[src/rtl/instr_sequencer.sv]
// Fetch/dispatch controller: walks the PC through instruction memory, latches each
// instruction's fields and hands it to the matrix or integer ALU with a go/done handshake.
module instr_sequencer #(
    parameter int PROG_DEPTH = 16,
    parameter int TIMEOUT    = 255
) (
    input  logic         Clk,
    input  logic         nReset,
    input  logic         Start,
    output logic [15:0]  address,
    output logic         nRead,
    input  logic [255:0] InstructDataIn,
    output logic [7:0]   Opcode,
    output logic [7:0]   Dest,
    output logic [7:0]   Src1,
    output logic [7:0]   Src2,
    output logic         MatrixGo,
    output logic         IntGo,
    input  logic         MatrixDone,
    input  logic         IntDone,
    output logic [3:0]   PC,
    output logic         Busy,
    output logic         Halted,
    output logic         IllegalOp,
    output logic         Timeout
);

    localparam int WD_W = (TIMEOUT > 0) ? $clog2(TIMEOUT + 1) : 1;
    localparam logic [3:0] LAST_PC = 4'(PROG_DEPTH - 1);

    typedef enum logic [2:0] {
        IDLE,
        FETCH,
        LOAD,
        DISPATCH,
        EXEC,
        HALT
    } state_t;

    state_t          state_q, state_d;
    logic [3:0]      pc_q, pc_d;
    logic [WD_W-1:0] wd_q, wd_d;
    logic            unitInt_q, unitInt_d;
    logic [7:0]      opcode_q, opcode_d, dest_q, dest_d, src1_q, src1_d, src2_q, src2_d;
    logic [15:0]     address_q, address_d;
    logic            nRead_q, nRead_d;
    logic            matrixGo_q, matrixGo_d, intGo_q, intGo_d;
    logic            busy_q, busy_d;
    logic            halted_q, halted_d, illegal_q, illegal_d, timeout_q, timeout_d;
    logic            done;
    logic            unusedData;

    // Only the low instruction word of the wide memory bus is meaningful.
    assign unusedData = ^InstructDataIn[255:32];

    function automatic logic isMatrix(input logic [7:0] op);
        return op <= 8'h05;
    endfunction

    function automatic logic isInt(input logic [7:0] op);
        return (op >= 8'h10) && (op <= 8'h13);
    endfunction

    always_ff @(posedge Clk) begin
        if (!nReset) begin
            state_q    <= IDLE;
            pc_q       <= 4'd0;
            wd_q       <= '0;
            unitInt_q  <= 1'b0;
            opcode_q   <= 8'h00;
            dest_q     <= 8'h00;
            src1_q     <= 8'h00;
            src2_q     <= 8'h00;
            address_q  <= 16'h0000;
            nRead_q    <= 1'b1;
            matrixGo_q <= 1'b0;
            intGo_q    <= 1'b0;
            busy_q     <= 1'b0;
            halted_q   <= 1'b0;
            illegal_q  <= 1'b0;
            timeout_q  <= 1'b0;
        end else begin
            state_q    <= state_d;
            pc_q       <= pc_d;
            wd_q       <= wd_d;
            unitInt_q  <= unitInt_d;
            opcode_q   <= opcode_d;
            dest_q     <= dest_d;
            src1_q     <= src1_d;
            src2_q     <= src2_d;
            address_q  <= address_d;
            nRead_q    <= nRead_d;
            matrixGo_q <= matrixGo_d;
            intGo_q    <= intGo_d;
            busy_q     <= busy_d;
            halted_q   <= halted_d;
            illegal_q  <= illegal_d;
            timeout_q  <= timeout_d;
        end
    end

    // Go pulses are decoded straight from the memory word while leaving LOAD, so
    // they are registered and line up with the DISPATCH cycle.
    always_comb begin
        state_d    = state_q;
        pc_d       = pc_q;
        wd_d       = wd_q;
        unitInt_d  = unitInt_q;
        opcode_d   = opcode_q;
        dest_d     = dest_q;
        src1_d     = src1_q;
        src2_d     = src2_q;
        halted_d   = halted_q;
        illegal_d  = illegal_q;
        timeout_d  = timeout_q;
        matrixGo_d = 1'b0;
        intGo_d    = 1'b0;
        done       = unitInt_q ? IntDone : MatrixDone;

        case (state_q)
            IDLE, HALT: begin
                if (Start) begin
                    state_d   = FETCH;
                    pc_d      = 4'd0;
                    halted_d  = 1'b0;
                    illegal_d = 1'b0;
                    timeout_d = 1'b0;
                end
            end
            FETCH: state_d = LOAD;
            LOAD: begin
                state_d    = DISPATCH;
                opcode_d   = InstructDataIn[31:24];
                dest_d     = InstructDataIn[23:16];
                src1_d     = InstructDataIn[15:8];
                src2_d     = InstructDataIn[7:0];
                matrixGo_d = isMatrix(InstructDataIn[31:24]);
                intGo_d    = isInt(InstructDataIn[31:24]);
            end
            DISPATCH: begin
                if (isMatrix(opcode_q) || isInt(opcode_q)) begin
                    state_d   = EXEC;
                    wd_d      = WD_W'(TIMEOUT);
                    unitInt_d = isInt(opcode_q);
                end else begin
                    state_d   = HALT;
                    halted_d  = 1'b1;
                    illegal_d = (opcode_q != 8'hFF);
                end
            end
            EXEC: begin
                if (done) begin
                    if (pc_q == LAST_PC) begin
                        state_d  = HALT;
                        halted_d = 1'b1;
                    end else begin
                        pc_d    = pc_q + 4'd1;
                        state_d = FETCH;
                    end
                end else if (wd_q == '0) begin
                    state_d   = HALT;
                    halted_d  = 1'b1;
                    timeout_d = 1'b1;
                end else begin
                    wd_d = wd_q - WD_W'(1);
                end
            end
            default: state_d = IDLE;
        endcase

        address_d = (state_d == FETCH) ? {4'h2, 8'h00, pc_d} : 16'h0000;
        nRead_d   = (state_d != FETCH);
        busy_d    = (state_d != IDLE) && (state_d != HALT);
    end

    assign address   = address_q;
    assign nRead     = nRead_q;
    assign Opcode    = opcode_q;
    assign Dest      = dest_q;
    assign Src1      = src1_q;
    assign Src2      = src2_q;
    assign MatrixGo  = matrixGo_q;
    assign IntGo     = intGo_q;
    assign PC        = pc_q;
    assign Busy      = busy_q;
    assign Halted    = halted_q;
    assign IllegalOp = illegal_q;
    assign Timeout   = timeout_q;

endmodule

[config.mk]
export PLATFORM = ihp-sg13g2
export DESIGN_NAME = instr_sequencer
export DESIGN_NICKNAME = d
export VERILOG_FILES = /design/src/rtl/instr_sequencer.sv
export SDC_FILE = /design/constraint.sdc
export NUM_CORES = 1
export LEC_CHECK = 0
export ABC_AREA = 1
export ABC_CLOCK_PERIOD_IN_PS = 3200
export BUFFER_PORTS_ARGS = -buffer_cell sg13g2_buf_2
export CORE_ASPECT_RATIO = 1.1
export CORE_MARGIN = 22
export CORE_UTILIZATION = 30
export DETAILED_ROUTE_END_ITERATION = 10
export PLACE_DENSITY = 0.62
export SYNTH_ARGS = -nofsm -noshare
export SYNTH_HDL_FRONTEND = slang
export SYNTH_SLANG_ARGS = --single-unit
[constraint.sdc]
create_clock -name Clk -period 3.2 [get_ports Clk]
set_input_delay 0.32 -clock Clk [delete_from_list [all_inputs] [get_ports Clk]]
set_output_delay 0.32 -clock Clk [all_outputs]
set_load 0.01 [all_outputs]
[ihp-sg13g2_excerpts/config.mk]
# Some lines of ihp-sg13g2/config.mk
# The design's config.mk overrides what is set with ?=.
export DONT_USE_CELLS += \
sg13g2_lgcp_1 \
sg13g2_sighold \
sg13g2_slgcp_1 \
sg13g2_dfrbp_2
export IO_PLACER_V ?= Metal2
export IO_PLACER_H ?= Metal3
export MIN_ROUTING_LAYER    ?= Metal2
export MAX_ROUTING_LAYER    ?= Metal5
[ihp-sg13g2_excerpts/tech.lef]
# Some lines of ihp-sg13g2/lef/sg13g2_tech.lef
LAYER Metal1
  TYPE ROUTING ;
  DIRECTION HORIZONTAL ;
  PITCH 0.42 ;
  WIDTH 0.16 ;
END Metal1
LAYER Metal2
  TYPE ROUTING ;
  DIRECTION VERTICAL ;
  PITCH 0.48 ;
  WIDTH 0.20 ;
END Metal2
LAYER Metal3
  TYPE ROUTING ;
  DIRECTION HORIZONTAL ;
  PITCH 0.42 ;
  WIDTH 0.20 ;
END Metal3
LAYER Metal4
  TYPE ROUTING ;
  DIRECTION VERTICAL ;
  PITCH 0.48 ;
  WIDTH 0.20 ;
END Metal4
LAYER Metal5
  TYPE ROUTING ;
  DIRECTION HORIZONTAL ;
  PITCH 0.42 ;
  WIDTH 0.20 ;
END Metal5
# Some lines of ihp-sg13g2/lef/sg13g2_stdcell.lef
SITE CoreSite
  CLASS CORE ;
  SIZE 0.48 BY 3.78 ;
END CoreSite
[ihp-sg13g2_excerpts/setRC.tcl]
# Some lines of ihp-sg13g2/setRC.tcl
# Resistance in kohm and capacitance in pF, per um of wire. Final timing uses extracted values instead.
set_layer_rc -layer Metal2 -resistance 2.53519E-03 -capacitance 1.69121E-04
set_layer_rc -layer Metal3 -resistance 1.54329E-03 -capacitance 1.82832E-04
set_layer_rc -layer Metal4 -resistance 6.31424E-04 -capacitance 1.66454E-04
set_layer_rc -layer Metal5 -resistance 6.84051E-04 -capacitance 8.57431E-05
set_wire_rc -signal -resistance 2.07259E-03 -capacitance 1.73072E-04
set_wire_rc -clock -resistance 2.48603E-03 -capacitance 1.44812E-04
[ihp-sg13g2_excerpts/cells.lib]
/* Excerpt of the cell library that the flow read, with its values unchanged. Cells: for some kinds
   of gate, the type with the most total area after synthesis (run 1). Some cells of the worst setup
   path after synthesis (run 1) are included. Delay tables are given for some arcs of that path, cut
   to the rows and columns near its slews and loads. The other tables are samples, cut to their
   first index points. Other cells, attributes and tables are omitted. */
/* ihp-sg13g2/lib/sg13g2_stdcell_typ_1p20V_25C.lib */
library (sg13g2_stdcell_typ_1p20V_25C) {
  delay_model : table_lookup;
  capacitive_load_unit (1,pf);
  leakage_power_unit : "1pW";
  time_unit : "1ns";
  voltage_unit : "1V";
  nom_temperature : 25;
  nom_voltage : 1.2;
  operating_conditions (sg13g2_stdcell_typ_1p20V_25C) {
    process : 1;
    temperature : 25;
    voltage : 1.2;
  }
  power_lut_template (POWER_7x7ds1) {
    variable_1 : input_transition_time;
    variable_2 : total_output_net_capacitance;
  }
  lu_table_template (TIMING_DELAY_7x7ds1) {
    variable_1 : input_net_transition;
    variable_2 : total_output_net_capacitance;
  }
  power_lut_template (passive_POWER_7x1ds1) {
    variable_1 : input_transition_time;
  }
  cell (sg13g2_a21oi_1) {
    area : 9.072;
    cell_leakage_power : 114.477;
    pin (Y) {
      direction : "output";
      function : "!((A1*A2)+B1)";
      timing () {
        related_pin : "A1";
        timing_sense : negative_unate;
        timing_type : combinational;
        cell_rise (TIMING_DELAY_7x7ds1) {
          index_1 ("0.0966, 0.174");
          index_2 ("0.001, 0.0234, 0.039");
          values ( \
            "0.0726478, 0.211162, 0.301619", \
            "0.0867366, 0.238452, 0.33006" \
          );
        }
      }
      internal_power () {
        related_pin : "B1";
        rise_power (POWER_7x7ds1) {
          index_1 ("0.0186, 0.0966, 0.174");
          index_2 ("0.001, 0.0234");
          values ( \
            "0.00220478, 0.00264468", \
            "0.00214634, 0.00240001", \
            "0.00229774, 0.00232475" \
          );
        }
      }
    }
    pin (A1) {
      direction : "input";
      capacitance : 0.00301392;
    }
    pin (A2) {
      direction : "input";
      capacitance : 0.00304949;
    }
    pin (B1) {
      direction : "input";
      capacitance : 0.00287829;
    }
  }
  cell (sg13g2_dfrbpq_1) {
    area : 48.9888;
    cell_leakage_power : 510.516;
    pin (Q) {
      direction : "output";
      function : "IQ";
    }
    pin (CLK) {
      direction : "input";
      capacitance : 0.00276968;
      internal_power () {
        rise_power (passive_POWER_7x1ds1) {
          index_1 ("0.0186, 0.0966, 0.174");
          values ( \
            "0.0110468, 0.0106605, 0.0106869" \
          );
        }
      }
    }
    pin (D) {
      direction : "input";
      capacitance : 0.00141962;
    }
    pin (RESET_B) {
      direction : "input";
      capacitance : 0.00508666;
    }
    ff (IQ,IQN) {
      clear : "RESET_B'";
      clocked_on : "CLK";
      next_state : "D";
    }
  }
  cell (sg13g2_inv_1) {
    area : 5.4432;
    cell_leakage_power : 63.0032;
    pin (Y) {
      direction : "output";
      function : "!(A)";
      timing () {
        related_pin : "A";
        timing_sense : negative_unate;
        timing_type : combinational;
        cell_rise (TIMING_DELAY_7x7ds1) {
          index_1 ("0.0186, 0.0966");
          index_2 ("0.001, 0.0234");
          values ( \
            "0.0205647, 0.0848969", \
            "0.0398334, 0.127379" \
          );
        }
      }
    }
    pin (A) {
      direction : "input";
      capacitance : 0.00286745;
    }
  }
  cell (sg13g2_nand2_1) {
    area : 7.2576;
    pin (Y) {
      direction : "output";
      function : "!(A*B)";
      timing () {
        related_pin : "B";
        timing_sense : negative_unate;
        timing_type : combinational;
        cell_fall (TIMING_DELAY_7x7ds1) {
          index_1 ("0.0186, 0.0966, 0.174");
          index_2 ("0.001, 0.0234, 0.039");
          values ( \
            "0.0350609, 0.128175, 0.191859", \
            "0.0596944, 0.16506, 0.229528", \
            "0.0739712, 0.196359, 0.264002" \
          );
        }
      }
    }
    pin (A) {
      direction : "input";
      capacitance : 0.00288593;
    }
    pin (B) {
      direction : "input";
      capacitance : 0.00297812;
    }
  }
  cell (sg13g2_nor2_1) {
    area : 7.2576;
    cell_leakage_power : 82.9235;
    pin (Y) {
      direction : "output";
      function : "!(A+B)";
    }
    pin (A) {
      direction : "input";
      capacitance : 0.00304068;
    }
    pin (B) {
      direction : "input";
      capacitance : 0.00291906;
    }
  }
  cell (sg13g2_nor2b_1) {
    area : 9.072;
    pin (Y) {
      direction : "output";
      function : "!(A+!B_N)";
      timing () {
        related_pin : "B_N";
        timing_sense : positive_unate;
        timing_type : combinational;
        cell_fall (TIMING_DELAY_7x7ds1) {
          index_1 ("0.0186, 0.0966");
          index_2 ("0.001, 0.0234, 0.039");
          values ( \
            "0.0589287, 0.112919, 0.147915", \
            "0.0923238, 0.147495, 0.182569" \
          );
        }
      }
    }
    pin (A) {
      direction : "input";
      capacitance : 0.00292348;
    }
    pin (B_N) {
      direction : "input";
      capacitance : 0.00226593;
    }
  }
  cell (sg13g2_o21ai_1) {
    area : 9.072;
    cell_leakage_power : 126.64;
    pin (Y) {
      direction : "output";
      function : "!((A1+A2)*B1)";
      timing () {
        related_pin : "A2";
        timing_sense : negative_unate;
        timing_type : combinational;
        cell_fall (TIMING_DELAY_7x7ds1) {
          index_1 ("0.0186, 0.0966, 0.174");
          index_2 ("0.001, 0.0234");
          values ( \
            "0.0393224, 0.133673", \
            "0.0625656, 0.168741", \
            "0.0752713, 0.197652" \
          );
        }
      }
    }
    pin (A1) {
      direction : "input";
      capacitance : 0.00337155;
    }
    pin (A2) {
      direction : "input";
      capacitance : 0.0033406;
    }
    pin (B1) {
      direction : "input";
      capacitance : 0.00320963;
    }
  }
}
---- Cells and area after synthesis (run 1), for the excerpt's cell types ----
instances and area
  cell              number  area (sq um)
  dfrbpq_1          60      2939.3
  a21oi_1           43      390.1
  o21ai_1           40      362.9
  inv_1             55      299.4
  nor2_1            39      283.0
  nand2_1           32      232.2
  nor2b_1           6       54.4
  other types (18)  75      689.4
  all cells         350     5250.8

---- Slew, load and delay along the worst setup path after synthesis (run 1) ----
No wires, ideal clock.
launch
  kind .................................... input -> register
  input arrival ........................... 0.3200 ns
arc by arc
  cell     arc       transitions   input transition (ns)  load (pF)  arc delay (ns)  output arrival (ns)
  inv_1    A to Y    fall to rise  0.0000                 0.0035     0.0226          0.3426
  o21ai_1  A2 to Y   rise to fall  0.0188                 0.0147     0.0972          0.4398
  a21oi_1  A1 to Y   fall to rise  0.1054                 0.0031     0.0874          0.5272
  nand2_1  B to Y    rise to fall  0.0572                 0.0055     0.0670          0.5942
  nor2_2   B to Y    fall to rise  0.0468                 0.0308     0.1334          0.7276
  nand2_2  B to Y    rise to fall  0.1447                 0.0083     0.0855          0.8130
  nor2_2   B to Y    fall to rise  0.0506                 0.0238     0.1145          0.9275
  nand2_1  A to Y    rise to fall  0.1175                 0.0022     0.0630          0.9904
  nor2b_1  B_N to Y  fall to fall  0.0439                 0.0014     0.0708          1.0612
end of the path
  arrival ................................. 1.0612 ns
  required time ........................... 3.0823 ns
  setup slack ............................. 2.0211 ns

==> results of run 1 <==
## where the power goes
part,total (W),internal (W),switching [W]
combinational,0.000511,0.000198,0.000314
clock,0.000596,0.000380,0.000216
sequential,0.00131,0.00125,0.0000675
total,0.00242,0.00182,0.000597
## final timing paths
kind                                          from        to  slack (ps)  cells past startpoint
worst max-delay path                    state_q[2]   Src1[3]        1730                      6
worst min-delay path            InstructDataIn[28]  MatrixGo         120                      2
worst max register to register          state_q[2]   Src1[3]        1730                      6
worst min register to register             Timeout   Timeout         290                      2
## cell usage after synthesis, types with 2 or more instances
cell type / count
nand2b_1: 2
a21oi_1: 43
nor2_2: 5
o21ai_1: 40
a22oi_1: 2
nor2_1: 39
nor4_1: 2
nand4_1: 9
nor2b_1: 6
dfrbpq_1: 60
nor3_1: 10
nand2_1: 32
inv_2: 3
buf_2: 2
nand2_2: 3
inv_1: 55
nand3_1: 8
buf_1: 22
## routing by layer
metal   part of all wire [%]  up-vias  global-route usage, %
Metal1                     -     1429                      -
Metal2                    48     1074                   10.9
Metal3                    52       23                   9.46
Metal4                  0.77        0                      0
Metal5                     0        -                      0
## final cells by class
class | instances | area share, %
Sequential cell | 60 | 42.7
Multi-Input combinational cell | 205 | 25.9
Timing Repair Buffer | 104 | 13.2
Tie cell | 71 | 7.49
Clock buffer | 17 | 5.70
Inverter | 58 | 4.67
Clock inverter | 4 | 0.316
## flip-flops by register name (all words and copies together), names as in the netlist
register   count
IllegalOp      1
wd_q           8
Timeout        1
state_q        3
unitInt_q      1
Halted         1
IntGo          1
MatrixGo       1
PC             4
Src1           8
Src2           8
address        5
Busy           1
nRead          1
Dest           8
Opcode         8
## logic make-up after synthesis
group	share of synthesized area (%)
and+or+nand+nor	19.0
buffers and inverters	9.78
AOI/OAI and AO/OA	15.0
other	0.276
DFF	56.0
## stage by stage
| step | instance area (sq um) | setup slack [ps] | hold WS [ps] | power, W |
|---|---|---|---|---|
| after floorplan | 5750 | 2020 | 286 | 0.00162 |
| after global placement | 6470 | 1560 | 286 | 0.00183 |
| after detailed placement | 6470 | 1550 | 283 | 0.00184 |
| after CTS | 6880 | 1670 | 100 | 0.00245 |
| after global routing | 6880 | 1510 | 83.2 | 0.00256 |
| final | 6880 | 1730 | 121 | 0.00242 |
## worst max-delay path, stage by stage, from the launching register on
cell and delay [ps]:
dfrbpq_1 210, nor3_1 390, buf_1 240, buf_1 170, buf_1 180, o21ai_1 80, a21oi_1 70
==> out/qor.tcl, run 1 <==
set qor(cts-buffers-inserted) 17
set qor(clkLatencyLatePin_ps) 330
set qor(multiInputGateArea_sq_um) 1780
set qor(yosysTopAreaCellShare_pct) 56.0
set qor(coreArea_sq_um) 17100
set qor(floorplan.initialDensity_pct) 30.7
set qor(max_fanout_violation_count) 1
set qor(n_antenna_cell) 0
set qor(synth_largest_area_cell) {dfrbpq_1}
set qor(maxClockFrequency_mhz) 679
set qor(synth.yosys.warnings) 1
set qor(setup_viol_count_final) 0
set qor(detail-route-antenna-nets) 0
set qor(top_level_ports) 320
set qor(postSynthAreaPerCell_sq_um) 15.0
set qor(final_common_cell) {buf_2}
set qor(dr_wl_metal3_microns) 5750
set qor(failed_checks) {fanout limit}
set qor(first_pass_iters) 4
set qor(post_synth_inst_count) 350
set qor(grt_first_pass_wirelength_microns) 17200
set qor(netlist_area_sq_um) 5250
set qor(hpwlAfterDp_microns) 9050
set qor(crit_path_max_fanout) 8
set qor(drt_drc_violations_left) 0
set qor(synth_ff_type) {dfrbpq_1}
set qor(holdBufCountCts) 0
set qor(register_bit_count_reported_by_yosys) 60
set qor(grt_max_degree) 17
set qor(clkSlewWorstSetupHoldPaths_ps) 30
set qor(gates_resized_cts_repair) 0
set qor(avgViaCountPerCell) 4.87
set qor(setup_repair_after_global_routing_missed_its_margin) {no}
set qor(finish.utilization_pct) 40.2
set qor(synth_sequential_area_ratio_pct) 56.0
set qor(tap_cells) 0
set qor(critPathLaunchType) {register}
set qor(cts_tree) {built}
set qor(route.metal4.wl_microns) 86
set qor(max-cap-violations) 0
set qor(critical_path_class) {reg -> reg}
set qor(number_of_global_route_vias_before_repair) 2746
set qor(wl_metal2_microns) 5310
set qor(netlist_top_cells_area) {dfrbpq_1 (56%), a21oi_1 (7.4%), o21ai_1 (6.9%)}
set qor(maxSlewHeadroom_pct) 82.3
set qor(final_min_period_over_clock_period_pct) 46.0
set qor(total_leakage_power_nw) 663
set qor(antenna_found_initial) 0
set qor(final.fill_count) 1120
set qor(numPlacedInstances) 498
set qor(grt_use_total_pct) 5.06
set qor(setup.worst_path.end_class) {register}
set qor(timing.final.hold_violations) 0
set qor(cts_setup_buffers) 0
set qor(layout_min_cycle_time_ps) 1470
set qor(floorplan.die_area_sq_um) 31100
set qor(port_buffers) 84
set qor(max-clock-path-buffers) 2
set qor(final-seq-area_sq_um) 2940
set qor(most-common-layout-cells) {buf_2 (84), dfrbpq_1 (60), tiehi (60)}
set qor(drt_iter0_markers) 74
set qor(final_net_count) 778
set qor(num_vias) 2526
set qor(finalNonFillerCells) 519
set qor(run_status) {complete, but fails checks}
set qor(worst_hold_path_type) {in -> reg}
set qor(slew_violations) 0
set qor(finClkSkew_ps) 2.43
set qor(wl_per_cell_microns) 21.5
set qor(sink_count) 60
set qor(power.density_cell_area_nw_per_um2) 352
set qor(yosys.cell_types.count) 25
set qor(detail_route.wirelength_microns) 11100
set qor(core.rowCount) 36
set qor(crit_arrival_ps) 1670
set qor(die_y_microns) 183
set qor(gpl.final_weighted_congestion) 0.546
set qor(clockRootBuffer) {buf_4}
set qor(fin_tns_setup_ps) 0
set qor(cp_data_required_time_ps) 3400
set qor(cts_max_level) 4
set qor(layout-drive-gt1-share_pct) 21.8
set qor(ir_worst_vdd_mv) 6.41
set qor(worst_margin_pin_slew_ps) 444
set qor(dieWidth_microns) 170
set qor(globalRouteOverflowTotal) 0
set qor(area_delta_synth_final_pct) 31.0
Power figures use the tool's default switching activity.
==> run 2: changes to the inputs <==
--- a/config.mk
+++ b/config.mk
@@ -6,7 +6,7 @@
 export NUM_CORES = 1
 export LEC_CHECK = 0
 export ABC_AREA = 1
-export ABC_CLOCK_PERIOD_IN_PS = 3200
+export ABC_CLOCK_PERIOD_IN_PS = 1500
 export BUFFER_PORTS_ARGS = -buffer_cell sg13g2_buf_2
 export CORE_ASPECT_RATIO = 1.1
 export CORE_MARGIN = 22
==> constraint.sdc (replaced) <==
create_clock -name Clk -period 1.5 [get_ports Clk]
set_input_delay 0.15 -clock Clk [delete_from_list [all_inputs] [get_ports Clk]]
set_output_delay 0.15 -clock Clk [all_outputs]
set_load 0.01 [all_outputs]
==> run 2 against run 1 <==
  * The run still ends with fanout limit unresolved
  * Cell area is 8.0% higher
  * Count of clock-buffer cells in the layout stayed put
  * Non-clock buffer count increased by 36
  * Flip-flop and latch count stayed put
  * Fmax up 12%
  * Die area unchanged
  * Highest routed layer unchanged
  * Hold slack worse by 73 ps
  * Routed wire length is 4.7% higher
  * Total power is 120% higher
==> out/qor.tcl, run 2 (synthesis gave the netlist of run 1 again) <==
set qor(power.density_cell_area_nw_per_um2) 706 ;# was 352 nW/um^2
set qor(max-clock-path-buffers) 2 ;# unchanged
set qor(maxSlewHeadroom_pct) 91.8 ;# was 82.3%
set qor(layout-drive-gt1-share_pct) 20.5 ;# was 21.8%
set qor(clockRootBuffer) {buf_4} ;# unchanged
set qor(fin_tns_setup_ps) 0 ;# unchanged
set qor(gates_resized_cts_repair) 0 ;# unchanged
set qor(top_level_ports) 320 ;# unchanged
set qor(final_net_count) 814 ;# was 778
set qor(capturing_instance_or_port_of_the_critical_path) {wd_q[3]} ;# was Src1[3]
set qor(rr_startpoint) {wd_q[0]} ;# was state_q[2]
set qor(worst_hold_path_type) {in -> reg} ;# unchanged
set qor(grt_use_total_pct) 5.35 ;# was 5.06%
set qor(core.rowCount) 36 ;# unchanged
set qor(num_vias) 2714 ;# was 2526
set qor(critical_path_class) {reg -> reg} ;# unchanged
set qor(cp_data_required_time_ps) 1710 ;# was 3400 ps
set qor(setup_viol_count_final) 0 ;# unchanged
set qor(floorplan.die_area_sq_um) 31100 ;# unchanged
set qor(run_status) {complete, but fails checks} ;# unchanged
set qor(gpl.final_weighted_congestion) 0.545 ;# was 0.546
set qor(finalNonFillerCells) 555 ;# was 519
set qor(clkSlewWorstSetupHoldPaths_ps) 30 ;# about the same
set qor(ir_worst_vdd_mv) 7.67 ;# was 6.41 mV
set qor(hpwlAfterDp_microns) 8960 ;# was 9050 microns
set qor(crit_path_max_fanout) 7 ;# was 8
set qor(first_pass_iters) 4 ;# unchanged
set qor(dieWidth_microns) 170 ;# unchanged
set qor(die_y_microns) 183 ;# unchanged
set qor(drt_drc_violations_left) 0 ;# unchanged
set qor(port_buffers) 84 ;# unchanged
set qor(detail-route-antenna-nets) 0 ;# unchanged
set qor(layout_min_cycle_time_ps) 1310 ;# was 1470 ps
set qor(peak_per_stage_delay_on_the_critical_path_ps) 200 ;# was 390 ps
set qor(cts_max_level) 4 ;# unchanged
set qor(max_fanout_violation_count) 1 ;# unchanged
set qor(regToRegSetupSlack_ps) 190 ;# was 1730 ps
set qor(regToRegEndpoint) {wd_q[3]} ;# was Src1[3]
set qor(clkLatencyLatePin_ps) 340 ;# was 330 ps
set qor(timing.final.hold_violations) 0 ;# unchanged
set qor(worst_margin_pin_slew_ps) 205 ;# was 444 ps
set qor(failed_checks) {fanout limit} ;# unchanged
set qor(most-common-layout-cells) {buf_2 (85), dfrbpq_1 (60), tiehi (60)} ;# was buf_2 (84), dfrbpq_1 (60), tiehi (60)
set qor(timing.critical_path.cells) {nor2_2, nand4_1, nor3_2, nand3_1, buf_1, nand4_1, nand2_1, nor2_1} ;# was nor3_1, buf_1, buf_1, buf_1, o21ai_1, a21oi_1
set qor(grt_max_degree) 17 ;# unchanged
set qor(wl_per_cell_microns) 21.0 ;# was 21.5 microns
set qor(final_min_period_over_clock_period_pct) 87.3 ;# was 46.0%
set qor(coreArea_sq_um) 17100 ;# unchanged
set qor(final_common_cell) {buf_2} ;# unchanged
set qor(globalRouteOverflowTotal) 0 ;# unchanged
set qor(sink_count) 60 ;# unchanged
set qor(max-cap-violations) 0 ;# unchanged
set qor(critical_path.most_common_cell) {nand4_1} ;# was buf_1
set qor(antenna_found_initial) 0 ;# unchanged
set qor(number_of_global_route_vias_before_repair) 2873 ;# was 2746
set qor(grt_first_pass_wirelength_microns) 18200 ;# was 17200 microns
set qor(critPathLaunchType) {register} ;# unchanged
set qor(setup.worst_path.end_class) {register} ;# unchanged
set qor(cts-buffers-inserted) 17 ;# unchanged
set qor(n_antenna_cell) 0 ;# unchanged
set qor(cts_tree) {built} ;# unchanged
set qor(slew_violations) 0 ;# unchanged
set qor(floorplan.initialDensity_pct) 30.7 ;# unchanged
set qor(setup_repair_after_global_routing_missed_its_margin) {no} ;# unchanged
set qor(numPlacedInstances) 501 ;# was 498
set qor(detail_route.wirelength_microns) 11700 ;# was 11100 microns
set qor(area_delta_synth_final_pct) 41.6 ;# was 31.0%
set qor(total_leakage_power_nw) 646 ;# was 663 nW
set qor(drt_iter0_markers) 72 ;# was 74
set qor(worstSetupStartpoint) {wd_q[0]} ;# was state_q[2]
set qor(critical-path-slowest-cell) {dfrbpq_1} ;# was nor3_1
set qor(reg2regPathDepth) 8 ;# was 6
set qor(tap_cells) 0 ;# unchanged
set qor(crit_arrival_ps) 1520 ;# was 1670 ps
set qor(avgViaCountPerCell) 4.89 ;# was 4.87
set qor(maxClockFrequency_mhz) 764 ;# was 679 MHz
set qor(finClkSkew_ps) 6.81 ;# was 2.43 ps
==> run 2: cell count changes in the layout (fill, tap and decap cells not counted) <==
| cell | previous run | this run |
|---|---|---|
| buf_2 | 84 | 85 |
| buf_1 | 20 | 23 |
| dlygate4sd3_1 | 0 | 32 |
==> run 2: worst max-delay path, delay by kind of cell (launching register included) <==
kind | cells | cell delay, ps
flip-flops | 1 | 200
AND/OR/NAND/NOR | 7 | 820
buffers and inverters | 1 | 170
==> run 2: cell type report <==
cell class / count / area [sq um]
Clock inverter: 4 / 21.8
Sequential cell: 60 / 2940
Inverter: 58 / 321
Fill cell: 1058 / 9680
Timing Repair Buffer: 140 / 1460
Multi-Input combinational cell: 205 / 1780
Tie cell: 71 / 515
Clock buffer: 17 / 392
==> run 2: worst min-delay path by stage <==
| stage | end | slack, ps | from | cells past startpoint |
|---|---|---|---|---|
| 2_1_floorplan | IntGo | 210 | InstructDataIn[27] | 1 |
| 3_3_place_gp | Timeout | 280 | Timeout | 2 |
| 3_5_place_dp | Timeout | 280 | Timeout | 2 |
| 4_1_cts | Opcode[5] | 20 | InstructDataIn[29] | 3 |
| 5_1_grt | wd_q[0] | 40 | nReset | 3 |
| 6_report | wd_q[0] | 50 | nReset | 3 |
==> run 2: metal layers <==
metal / routed length [microns] / vias to the layer above / track usage [%]
Metal1: - / 1502 / -
Metal2: 5800 / 1179 / 12.5
Metal3: 5760 / 33 / 9.19
Metal4: 112 / 0 / 0
Metal5: 0 / - / 0
==> run 2: per-stage QoR <==
| step | setup slack, ps | hold slack, ps | total power, W | area (sq um) | util (%) |
|---|---|---|---|---|---|
| finish | 190 | 48.9 | 0.00525 | 7430 | 43.4 |
| global route | 36.2 | 37.4 | 0.00555 | 7430 | 43.4 |
| CTS | 174 | 15.2 | 0.00531 | 7410 | 43.3 |
| detailed placement | 190 | 281 | 0.00395 | 6490 | 37.9 |
| global placement | 238 | 279 | 0.00392 | 6490 | 37.9 |
| floorplan | 408 | 210 | 0.00346 | 5750 | - |
==> run 2: repair_timing <==
| item | 4_1_cts | 5_1_grt |
|---|---|---|
| setup buffers | 0 | 1 |
| endpoints found under the hold margin | 31 | 1 |
| hold buffers | 31 | 1 |
| setup endpoints to repair | 0 | 1 |
==> run 2: power by group <==
group          internal (W)  total [W]  switching [W]
combinational      0.000479    0.00117       0.000688
clock              0.000811    0.00128       0.000465
sequential          0.00266    0.00280       0.000144
total               0.00395    0.00525        0.00130
==> run 3: changes to the inputs <==
--- a/config.mk
+++ b/config.mk
@@ -6,7 +6,7 @@
 export NUM_CORES = 1
 export LEC_CHECK = 0
 export ABC_AREA = 1
-export ABC_CLOCK_PERIOD_IN_PS = 1500
+export ABC_CLOCK_PERIOD_IN_PS = 1480
 export BUFFER_PORTS_ARGS = -buffer_cell sg13g2_buf_2
 export CORE_ASPECT_RATIO = 1.1
 export CORE_MARGIN = 22
==> constraint.sdc (replaced) <==
create_clock -name Clk -period 1.48 [get_ports Clk]
set_input_delay 0.148 -clock Clk [delete_from_list [all_inputs] [get_ports Clk]]
set_output_delay 0.148 -clock Clk [all_outputs]
set_load 0.01 [all_outputs]
==> run 3 against run 2 <==
  * The run still ends with fanout limit unresolved
  * Routed wire length up 2.1%
  * Via count down 0.52%
  * Combinational power about the same
  * Die area unchanged
  * Critical path type unchanged
  * Critical endpoint is now wd_q[0]
==> out/qor.tcl, run 3 (synthesis gave the netlist of run 1 again) <==
set qor(critical_path_class) {reg -> reg} ;# unchanged
set qor(maxClockFrequency_mhz) 760 ;# was 764 MHz
set qor(crit_arrival_ps) 1520 ;# about the same
set qor(grt_max_degree) 17 ;# unchanged
set qor(run_status) {complete, but fails checks} ;# unchanged
set qor(power.density_cell_area_nw_per_um2) 718 ;# was 706 nW/um^2
set qor(slew_violations) 0 ;# unchanged
set qor(timing.critical_path.cells) {nor2_2, nand4_1, nor3_2, nand3_1, buf_1, nand4_1, nand2_1, nor2_1} ;# unchanged
set qor(coreArea_sq_um) 17100 ;# unchanged
set qor(timing.final.ws_setup_ps) 164 ;# was 190 ps
set qor(n_antenna_cell) 0 ;# unchanged
set qor(grt_use_total_pct) 5.38 ;# was 5.35%
set qor(maxSlewHeadroom_pct) 91.6 ;# was 91.8%
set qor(hold_path.startpoint) {InstructDataIn[29]} ;# was nReset
set qor(crit_path_max_fanout) 7 ;# unchanged
set qor(first_pass_iters) 4 ;# unchanged
set qor(route.metal4.wl_microns) 213 ;# was 112 microns
set qor(detail_route.wirelength_microns) 11900 ;# was 11700 microns
set qor(layout_min_cycle_time_ps) 1320 ;# was 1310 ps
set qor(regToRegSetupSlack_ps) 160 ;# was 190 ps
set qor(hold-path-cell-count) 3 ;# unchanged
set qor(finalNonFillerCells) 554 ;# was 555
set qor(dp_worst_setup_slack_ps) 183 ;# was 190 ps
set qor(dieWidth_microns) 170 ;# unchanged
set qor(drt_drc_violations_left) 0 ;# unchanged
set qor(num_vias) 2700 ;# was 2714
set qor(worst_hold_path_type) {in -> reg} ;# unchanged
set qor(final.fill_count) 1084 ;# was 1058
set qor(antenna_found_initial) 0 ;# unchanged
set qor(clkSlewWorstSetupHoldPaths_ps) 30 ;# about the same
set qor(rr_startpoint) {wd_q[0]} ;# unchanged
set qor(final_common_cell) {buf_2} ;# unchanged
set qor(cp_data_required_time_ps) 1680 ;# was 1710 ps
set qor(cts-buffers-inserted) 17 ;# unchanged
set qor(total_leakage_power_nw) 641 ;# was 646 nW
set qor(cts_max_level) 4 ;# unchanged
set qor(max_fanout_violation_count) 1 ;# unchanged
set qor(final_net_count) 813 ;# was 814
set qor(final_min_period_over_clock_period_pct) 88.9 ;# was 87.3%
set qor(layout-drive-gt1-share_pct) 20.8 ;# was 20.5%
set qor(core.rowCount) 36 ;# unchanged
set qor(port_buffers) 84 ;# unchanged
set qor(detail-route-antenna-nets) 0 ;# unchanged
set qor(clkLatencyLatePin_ps) 330 ;# was 340 ps
set qor(critical_path.most_common_cell) {nand4_1} ;# unchanged
set qor(floorplan.initialDensity_pct) 30.7 ;# unchanged
set qor(critPathLaunchType) {register} ;# unchanged
set qor(critical-path-slowest-cell) {dfrbpq_1} ;# unchanged
set qor(clockRootBuffer) {buf_4} ;# unchanged
set qor(timing.final.hold_violations) 0 ;# unchanged
set qor(final_cell_area_sq_um) 7420 ;# was 7430 sq um
set qor(dr_wl_metal3_microns) 5690 ;# was 5760 microns
set qor(die_y_microns) 183 ;# unchanged
set qor(tap_cells) 0 ;# unchanged
set qor(setup_repair_after_global_routing_missed_its_margin) {no} ;# unchanged
set qor(max-clock-path-buffers) 2 ;# unchanged
set qor(floorplan.die_area_sq_um) 31100 ;# unchanged
set qor(gpl.final_weighted_congestion) 0.546 ;# was 0.545
set qor(numPlacedInstances) 502 ;# was 501
set qor(reg2regPathDepth) 8 ;# unchanged
set qor(drt_iter0_markers) 79 ;# was 72
set qor(number_of_global_route_vias_before_repair) 2868 ;# was 2873
set qor(area_delta_synth_final_pct) 41.3 ;# was 41.6%
set qor(failed_checks) {fanout limit} ;# unchanged
set qor(finClkSkew_ps) 3.30 ;# was 6.81 ps
set qor(dpl-instance-area_sq_um) 6500 ;# was 6490 sq um
set qor(fin_tns_setup_ps) 0 ;# unchanged
set qor(setup.worst_path.end_class) {register} ;# unchanged
set qor(cts_tree) {built} ;# unchanged
set qor(regToRegEndpoint) {wd_q[0]} ;# was wd_q[3]
set qor(avgViaCountPerCell) 4.87 ;# was 4.89
set qor(sink_count) 60 ;# unchanged
set qor(hold_slack_ps) 36.3 ;# was 48.9 ps
set qor(wl_per_cell_microns) 21.5 ;# was 21.0 microns
set qor(worst_margin_pin_slew_ps) 211 ;# was 205 ps
set qor(top_level_ports) 320 ;# unchanged
set qor(wl_metal2_microns) 6010 ;# was 5800 microns
set qor(max-cap-violations) 0 ;# unchanged
set qor(peak_per_stage_delay_on_the_critical_path_ps) 200 ;# about the same
set qor(globalRouteOverflowTotal) 0 ;# unchanged
set qor(setup_viol_count_final) 0 ;# unchanged
set qor(hpwlAfterDp_microns) 9200 ;# was 8960 microns
set qor(ir_worst_vdd_mv) 19.7 ;# was 7.67 mV
set qor(hold_ep) {Opcode[5]} ;# was wd_q[0]
set qor(most-common-layout-cells) {buf_2 (86), dfrbpq_1 (60), tiehi (60)} ;# was buf_2 (85), dfrbpq_1 (60), tiehi (60)
set qor(grt_first_pass_wirelength_microns) 18500 ;# was 18200 microns
set qor(cts_setup_buffers) 0 ;# unchanged
## run 3: layout make-up
type | instances | area [sq um] | share of cell area [%]
Timing Repair Buffer | 139 | 1450 | 19.5
Inverter | 58 | 321 | 4.33
Sequential cell | 60 | 2940 | 39.6
Clock inverter | 4 | 21.8 | 0.293
Tie cell | 71 | 515 | 6.95
Multi-Input combinational cell | 205 | 1780 | 24.0
Clock buffer | 17 | 392 | 5.28
## run 3: worst max path at each step
| stage | from | to | slack [ps] | cells past startpoint |
|---|---|---|---|---|
| floorplan | Opcode[7] | wd_q[6] | 390 | 9 |
| global placement | wd_q[0] | wd_q[3] | 210 | 8 |
| detailed placement | wd_q[0] | wd_q[0] | 180 | 8 |
| CTS | wd_q[0] | wd_q[0] | 170 | 8 |
| global route | wd_q[0] | wd_q[4] | 40 | 8 |
| finish | wd_q[0] | wd_q[0] | 160 | 8 |
## run 3: per-stage QoR
stage          total power (W)  utilization (%)
4_1_cts                0.00538             43.4
5_1_grt                0.00562             43.4
6_report               0.00533             43.4
2_1_floorplan          0.00351                -
3_5_place_dp           0.00402             38.0
3_3_place_gp           0.00398             38.0
## run 3: layer usage
metal / global-route usage (%) / vias to the layer above / part of all wire, %
Metal1: - / 1500 / -
Metal4: 0 / 0 / 1.8
Metal5: 0 / - / 0
Metal3: 9.23 / 36 / 48
Metal2: 12.6 / 1164 / 50
## run 3: worst max-delay path: cells and delay by family, from the launching register on
| kind | cells | cell delay, ps |
|---|---|---|
| AND/OR/NAND/NOR | 7 | 800 |
| buffers and inverters | 1 | 180 |
| flip-flops | 1 | 200 |
## run 3: timing repair
| action | CTS | global route |
|---|---|---|
| hold buffers | 31 | 0 |
| hold endpoints to repair | 32 | 0 |
| gates resized for setup | 0 | 0 |
## run 3: where the power goes
group	switching [W]	total, W	internal (W)
Clock	0.000471	0.00129	0.000820
Combinational	0.000710	0.00119	0.000482
Sequential	0.000148	0.00284	0.00270
